--- src/rtl/nlin_f_vect_unit.sv ---
// Vector activation unit: identity / ReLU / leaky ReLU / clamp / hard-tanh applied per word.
// Two-stage valid/ready pipeline. Config is latched on the first beat of each tensor.
module nlin_f_vect_unit #(
  parameter int unsigned VECT_SIZE = 8,
  parameter int unsigned WORD_WDT  = 16,
  parameter int unsigned FRAC_WDT  = 8,
  parameter int unsigned TYPE_WDT  = 2
) (
  input  logic                          clk,
  input  logic                          rst,
  input  logic [2:0]                    cfg_mode,
  input  logic [3:0]                    cfg_leak_shift,
  input  logic [WORD_WDT-1:0]           cfg_clamp_lo,
  input  logic [WORD_WDT-1:0]           cfg_clamp_hi,
  input  logic                          in_vld,
  output logic                          in_rdy,
  input  logic [VECT_SIZE*WORD_WDT-1:0] in_data,
  input  logic                          in_last,
  input  logic [TYPE_WDT-1:0]           in_type,
  output logic                          out_vld,
  input  logic                          out_rdy,
  output logic [VECT_SIZE*WORD_WDT-1:0] out_data,
  output logic                          out_last,
  output logic [TYPE_WDT-1:0]           out_type,
  output logic                          busy,
  input  logic                          sat_clr,
  output logic [31:0]                   sat_cnt,
  output logic                          cfg_err
);

  localparam int unsigned DW = VECT_SIZE * WORD_WDT;

  localparam logic [0:0] ST_IDLE   = 1'b0;
  localparam logic [0:0] ST_ACTIVE = 1'b1;

  localparam logic [2:0] MODE_ID    = 3'd0;
  localparam logic [2:0] MODE_RELU  = 3'd1;
  localparam logic [2:0] MODE_LEAKY = 3'd2;
  localparam logic [2:0] MODE_CLAMP = 3'd3;
  localparam logic [2:0] MODE_HTANH = 3'd4;

  localparam logic [TYPE_WDT-1:0] TYPE_DATA = '0;

  // Hard-tanh bounds +/-1.0; they collapse to the word range when 1.0 is not representable.
  localparam logic signed [WORD_WDT-1:0] HT_HI = (WORD_WDT - 1 <= FRAC_WDT) ?
                                                 {1'b0, {(WORD_WDT-1){1'b1}}} :
                                                 WORD_WDT'((1 << FRAC_WDT) - 1);
  localparam logic signed [WORD_WDT-1:0] HT_LO = ~HT_HI;

  function automatic logic signed [WORD_WDT-1:0] f_clamp(
    input logic signed [WORD_WDT-1:0] x,
    input logic signed [WORD_WDT-1:0] lo,
    input logic signed [WORD_WDT-1:0] hi
  );
    logic signed [WORD_WDT-1:0] y;
    if (lo > hi)      y = lo;
    else if (x < lo)  y = lo;
    else if (x > hi)  y = hi;
    else              y = x;
    return y;
  endfunction

  function automatic logic signed [WORD_WDT-1:0] f_act(
    input logic [2:0]                 mode,
    input logic [3:0]                 sh,
    input logic signed [WORD_WDT-1:0] lo,
    input logic signed [WORD_WDT-1:0] hi,
    input logic signed [WORD_WDT-1:0] x
  );
    logic signed [WORD_WDT-1:0] y;
    case (mode)
      MODE_ID:    y = x;
      MODE_RELU:  y = x[WORD_WDT-1] ? '0 : x;
      MODE_LEAKY: y = x[WORD_WDT-1] ? (x >>> sh) : x;
      MODE_CLAMP: y = f_clamp(x, lo, hi);
      MODE_HTANH: y = f_clamp(x, HT_LO, HT_HI);
      default:    y = '0;
    endcase
    return y;
  endfunction

  logic [0:0]                 r_state;
  logic                       r_in_en;
  logic [2:0]                 r_mode;
  logic [3:0]                 r_shift;
  logic [WORD_WDT-1:0]        r_lo;
  logic [WORD_WDT-1:0]        r_hi;
  logic                       r_err;
  logic [31:0]                r_sat_cnt;
  logic                       r_s1_vld;
  logic [DW-1:0]              r_s1_data;
  logic                       r_s1_last;
  logic [TYPE_WDT-1:0]        r_s1_type;
  logic                       r_s2_vld;
  logic [DW-1:0]              r_s2_data;
  logic                       r_s2_last;
  logic [TYPE_WDT-1:0]        r_s2_type;

  logic                       w_idle;
  logic                       w_s2_load;
  logic                       w_s1_load;
  logic                       w_acc;
  logic                       w_is_data;
  logic [2:0]                 w_mode;
  logic [3:0]                 w_shift;
  logic signed [WORD_WDT-1:0] w_lo;
  logic signed [WORD_WDT-1:0] w_hi;
  logic [DW-1:0]              w_s1_data_n;
  logic [VECT_SIZE-1:0]       w_chg;
  logic [31:0]                w_inc;
  logic [31:0]                w_add;
  logic [32:0]                w_sum;

  assign w_idle    = (r_state == ST_IDLE);
  assign w_s2_load = ~r_s2_vld | out_rdy;
  assign w_s1_load = ~r_s1_vld | w_s2_load;
  assign in_rdy    = r_in_en & w_s1_load;
  assign w_acc     = in_vld & in_rdy;
  assign w_is_data = (in_type == TYPE_DATA);

  // The capturing beat itself must see the live config, later beats the shadow copy.
  assign w_mode  = w_idle ? cfg_mode       : r_mode;
  assign w_shift = w_idle ? cfg_leak_shift : r_shift;
  assign w_lo    = w_idle ? cfg_clamp_lo   : r_lo;
  assign w_hi    = w_idle ? cfg_clamp_hi   : r_hi;

  for (genvar g = 0; g < VECT_SIZE; g++) begin : g_word
    logic signed [WORD_WDT-1:0] w_x;
    logic signed [WORD_WDT-1:0] w_y;
    assign w_x = in_data[g*WORD_WDT +: WORD_WDT];
    assign w_y = f_act(w_mode, w_shift, w_lo, w_hi, w_x);
    assign w_s1_data_n[g*WORD_WDT +: WORD_WDT] = w_is_data ? w_y : w_x;
    assign w_chg[g] = (w_y != w_x);
  end

  always_comb begin
    w_inc = '0;
    for (int unsigned i = 0; i < VECT_SIZE; i++) begin
      w_inc = w_inc + 32'(w_chg[i]);
    end
  end

  assign w_add = (w_acc && w_is_data && (w_mode == MODE_CLAMP || w_mode == MODE_HTANH)) ?
                 w_inc : '0;
  assign w_sum = {1'b0, r_sat_cnt} + {1'b0, w_add};

  always_ff @(posedge clk or posedge rst) begin
    if (rst) begin
      r_state   <= ST_IDLE;
      r_in_en   <= 1'b0;
      r_mode    <= '0;
      r_shift   <= '0;
      r_lo      <= '0;
      r_hi      <= '0;
      r_err     <= 1'b0;
      r_sat_cnt <= '0;
    end else begin
      r_in_en <= 1'b1;
      if (w_acc) begin
        if (w_idle) begin
          r_mode  <= cfg_mode;
          r_shift <= cfg_leak_shift;
          r_lo    <= cfg_clamp_lo;
          r_hi    <= cfg_clamp_hi;
          if (cfg_mode > MODE_HTANH) r_err <= 1'b1;
          if (!in_last) r_state <= ST_ACTIVE;
        end else if (in_last) begin
          r_state <= ST_IDLE;
        end
      end
      if (sat_clr)       r_sat_cnt <= w_add;
      else if (w_sum[32]) r_sat_cnt <= '1;
      else               r_sat_cnt <= w_sum[31:0];
    end
  end

  always_ff @(posedge clk or posedge rst) begin
    if (rst) begin
      r_s1_vld  <= 1'b0;
      r_s1_data <= '0;
      r_s1_last <= 1'b0;
      r_s1_type <= '0;
      r_s2_vld  <= 1'b0;
      r_s2_data <= '0;
      r_s2_last <= 1'b0;
      r_s2_type <= '0;
    end else begin
      if (w_s1_load) begin
        r_s1_vld <= w_acc;
        if (w_acc) begin
          r_s1_data <= w_s1_data_n;
          r_s1_last <= in_last;
          r_s1_type <= in_type;
        end
      end
      if (w_s2_load) begin
        r_s2_vld <= r_s1_vld;
        if (r_s1_vld) begin
          r_s2_data <= r_s1_data;
          r_s2_last <= r_s1_last;
          r_s2_type <= r_s1_type;
        end
      end
    end
  end

  assign out_vld  = r_s2_vld;
  assign out_data = r_s2_data;
  assign out_last = r_s2_last;
  assign out_type = r_s2_type;
  assign busy     = (r_state == ST_ACTIVE);
  assign sat_cnt  = r_sat_cnt;
  assign cfg_err  = r_err;

endmodule

--- config.mk ---
export PLATFORM = asap7
export DESIGN_NAME = nlin_f_vect_unit
export DESIGN_NICKNAME = d
export VERILOG_FILES = /design/src/rtl/nlin_f_vect_unit.sv
export SDC_FILE = /design/constraint.sdc
export NUM_CORES = 2
export LEC_CHECK = 0
export ABC_CLOCK_PERIOD_IN_PS = 1740
export BUFFER_PORTS_ARGS = -buffer_cell BUFx2_ASAP7_75t_R
export CAP_MARGIN = 20
export CORE_MARGIN = 1.5
export CORE_UTILIZATION = 30
export CORNER = TC
export DETAILED_ROUTE_END_ITERATION = 8
export HOLD_SLACK_MARGIN = 3.0
export SETUP_SLACK_MARGIN = 15.0
export SYNTH_ARGS = -nofsm -noshare
export SYNTH_HDL_FRONTEND = slang
export SYNTH_SLANG_ARGS = --single-unit
--- constraint.sdc ---
# times in ps, capacitances in fF
create_clock -name clk -period 1740 [get_ports clk]
set_input_delay 174 -clock clk [delete_from_list [all_inputs] [get_ports clk]]
set_output_delay 174 -clock clk [all_outputs]
set_load 0.5 [all_outputs]
==> impl_metrics.toml <==
[floorplanning]
rows = 162
start_util_pct = 30.14
io_pins = 342
dieArea_um2 = 2199
core-area_um2 = 1918
die_x_um = 46.90
die_y_um = 46.90

[clock_network]
htree_levels = 1
cts_tree = "built"
cts-root-buf = "BUFx16f"
ctsResizeCount = 0
clock_sinks = 338
cts_inserted_buffers = 23
clock_path_buffers = 3
clk_latency_ps = 91
post-cts-setup-buffers = 0
clk_pin_slew_ps = 15
holdBufCountCts = 0

[setup_path]
start_kind = "flip-flop"
crit_path_end_kind = "flip-flop"
critical_path.max_fanout = 30
cpPeakStageDelay_ps = 99
r2r_end = "sat_cnt[31]$_DFF_PP0_"
crit_type = "flip-flop to flip-flop"
rr_startpoint = "busy$_DFFE_PP0P_"
critPathSlowestCell = "AND2x2"
cp.required_ps = 1808
rrSetupSlack_ps = 134
worstPathArrival_ps = 1673
ff2ff_path_depth = 35

[pwr]
p_leak_nw = 453.3
power.density_nw_per_um2 = 2782
peakVddDrop_mv = 1.164
totalPowerFinal_mw = 1.702

[timing]
fin_crit_sh_pct = 92.27
worstMarginPinSlew_ps = 364.3
fin_skew_ps = 10.09
slew_violations = 79
max_freq_mhz = 622.8
finalSetupTns_ps = 0
hold_violations = 0
rsz0062_at_grt = "false"
min_period_ps = 1606
slew_headroom_pct = -13.85
finalSetupViolCount = 0

[routing]
m2_length_um = 7744
wl_per_cell_um = 4.184
vias = 54030
drtPass1Iterations = 6
drt_wl_total_um = 23570
ant_nets = 0
top_layer = "M7"
route.detailed.drc = 0
via_per_inst = 9.590
dr_wl_m4_um = 4110
drt_first_iter_violations = 1497
routed-wl-m3_um = 10340

[yosys]
synth_top_area_share_pct = 22.16
seq_area_frac_synth_pct = 22.16
async_flop_share_pct = 100.0
syn_inst = 4956
synth_cell_types = 51
ys_top_cells_by_area = "DFFASRHQNx1, AO21x1, OA21x2"
syn-cell-area_um2 = 578.1
yosys_warnings = 1
avgSynthCellArea_um2 = 0.1166
ys_ff_latch = 338
yosys.area.top_type = "DFFASRHQNx1"
synth_flop_cell = "DFFASRHQNx1"

[grt]
grt_pass1_wl_um = 31820
grt_pass1_vias = 44140
grt_use_total_pct = 12.12
overflow = 0
grt_max_degree = 137

[layout]
layout.nets = 5392
area_growth_syn_to_layout_pct = 5.809
drive_above_1_share_pct = 37.41
final.fill_count = 9404
design_area_um2 = 611.7
antenna_cells = 0

[placed_design]
postPlaceCellArea_um2 = 598.0
io_buffers = 341
place.gp.congestion = 0.6675
place_hpwl_um = 16970

[worst_hold_path]
min_path_type = "flip-flop to flip-flop"
worstHoldStart = "r_hi[8]$_DFFE_PP0P_"
worstHoldPathCells = 1
min_to = "r_hi[8]$_DFFE_PP0P_"

[status]
status = "finished, violations left"
violations = "max-slew violations"

[flow_run]
cap_violations = 0
-- worst max-delay path by stage --
stage / start / endpoint / slack (ps) / depth (start not counted)
floorplan: cfg_clamp_lo[1] / sat_cnt[31]$_DFF_PP0_ / 264 / 40
detailed placement: cfg_clamp_hi[8] / sat_cnt[31]$_DFF_PP0_ / 142 / 35
CTS: busy$_DFFE_PP0P_ / sat_cnt[31]$_DFF_PP0_ / 163 / 35
finish: busy$_DFFE_PP0P_ / sat_cnt[31]$_DFF_PP0_ / 134 / 35
global route: busy$_DFFE_PP0P_ / sat_cnt[31]$_DFF_PP0_ / 101 / 35
global placement: cfg_clamp_hi[8] / sat_cnt[31]$_DFF_PP0_ / 161 / 35
-- worst max-delay path: cells and delay by family (launching register included) --
| kind | cells | cell delay, ps |
|---|---|---|
| buf+inv | 4 | 108 |
| simple gates | 12 | 635 |
| fa+ha+maj | 4 | 221 |
| compound gates | 11 | 342 |
| flops | 1 | 81 |
| xor+xnor | 4 | 170 |
-- area by class of cell --
| type | instances | area, µm² | area share (%) |
|---|---|---|---|
| clock buffer | 30 | 10.99 | 1.797 |
| tie | 339 | 14.83 | 2.424 |
| multi-input combinational | 3731 | 394.7 | 64.52 |
| clock inverter | 11 | 2.274 | 0.3719 |
| sequential | 338 | 128.1 | 20.95 |
| tap | 406 | 11.84 | 1.936 |
| timing repair buffer | 415 | 32.91 | 5.380 |
| inverter | 364 | 16.04 | 2.622 |
-- state kept, by name, indices dropped and copies added (netlist names), 2 cells and up --
signal / flops
out_data: 128
r_s1_data: 128
r_hi: 16
r_mode: 3
out_type: 2
r_s1_type: 2
r_shift: 4
r_lo: 16
sat_cnt: 32
-- cells by family after synthesis --
family	after synthesis	synth area share [%]
XOR/XNOR	233	6.474
buffers and inverters	886	9.559
AND/OR/NAND/NOR	1531	24.08
adder cells (fa/ha/maj)	69	1.629
flip-flops	338	22.16
other	1	0.007566
AO/OA/AOI/OAI	1898	36.08
-- per-stage QoR --
step / setup WS (ps) / utilization (%) / cells / hold slack (ps)
floorplan: 263.9 / - / 5294 / 55.35
global placement: 161.2 / 31.18 / 5592 / 57.25
detailed placement: 142.0 / 31.18 / 5592 / 58.01
CTS: 163.1 / 31.87 / 5633 / 57.72
global route: 100.9 / 31.89 / 5634 / 59.72
finish: 134.5 / 31.89 / 5634 / 58.09
-- cell usage after synthesis (all sizes together), types with 64 or more instances --
master     count
AO221        106
AND2         177
BUF          522
OR3          246
NAND2        362
OA21         463
AO21         645
AND3         249
OA211        294
MAJ           64
XNOR2        187
OR4           82
NOR2         121
OR2          183
AOI21         98
DFFASRHQN    338
INV          364
-- placed cells by master (no fill, tap or decap), types with 246 or more instances in the layout --
master	Yosys	routed
INVx1	361	360
DFFASRHQNx1	338	338
TIEHIx1	1	339
OA21x2	463	463
OA211x2	294	294
BUFx2	495	341
AO21x1	645	645
AND3x1	249	249
NAND2x1	355	355
OR3x1	246	246
-- power breakdown --
group,internal [mW],total [mW],switching (mW)
sequential,0.274,0.300,0.0259
combinational,0.529,1.16,0.630
clock,0.146,0.242,0.0967
-- metal layers --
metal	vias up	track usage, %
M1	17880	-
M6	6	0.3057
M3	5647	22.52
M4	817	6.392
M7	-	0.02999
M5	70	3.866
M2	29610	26.73
(Power assumes the default switching activity.)
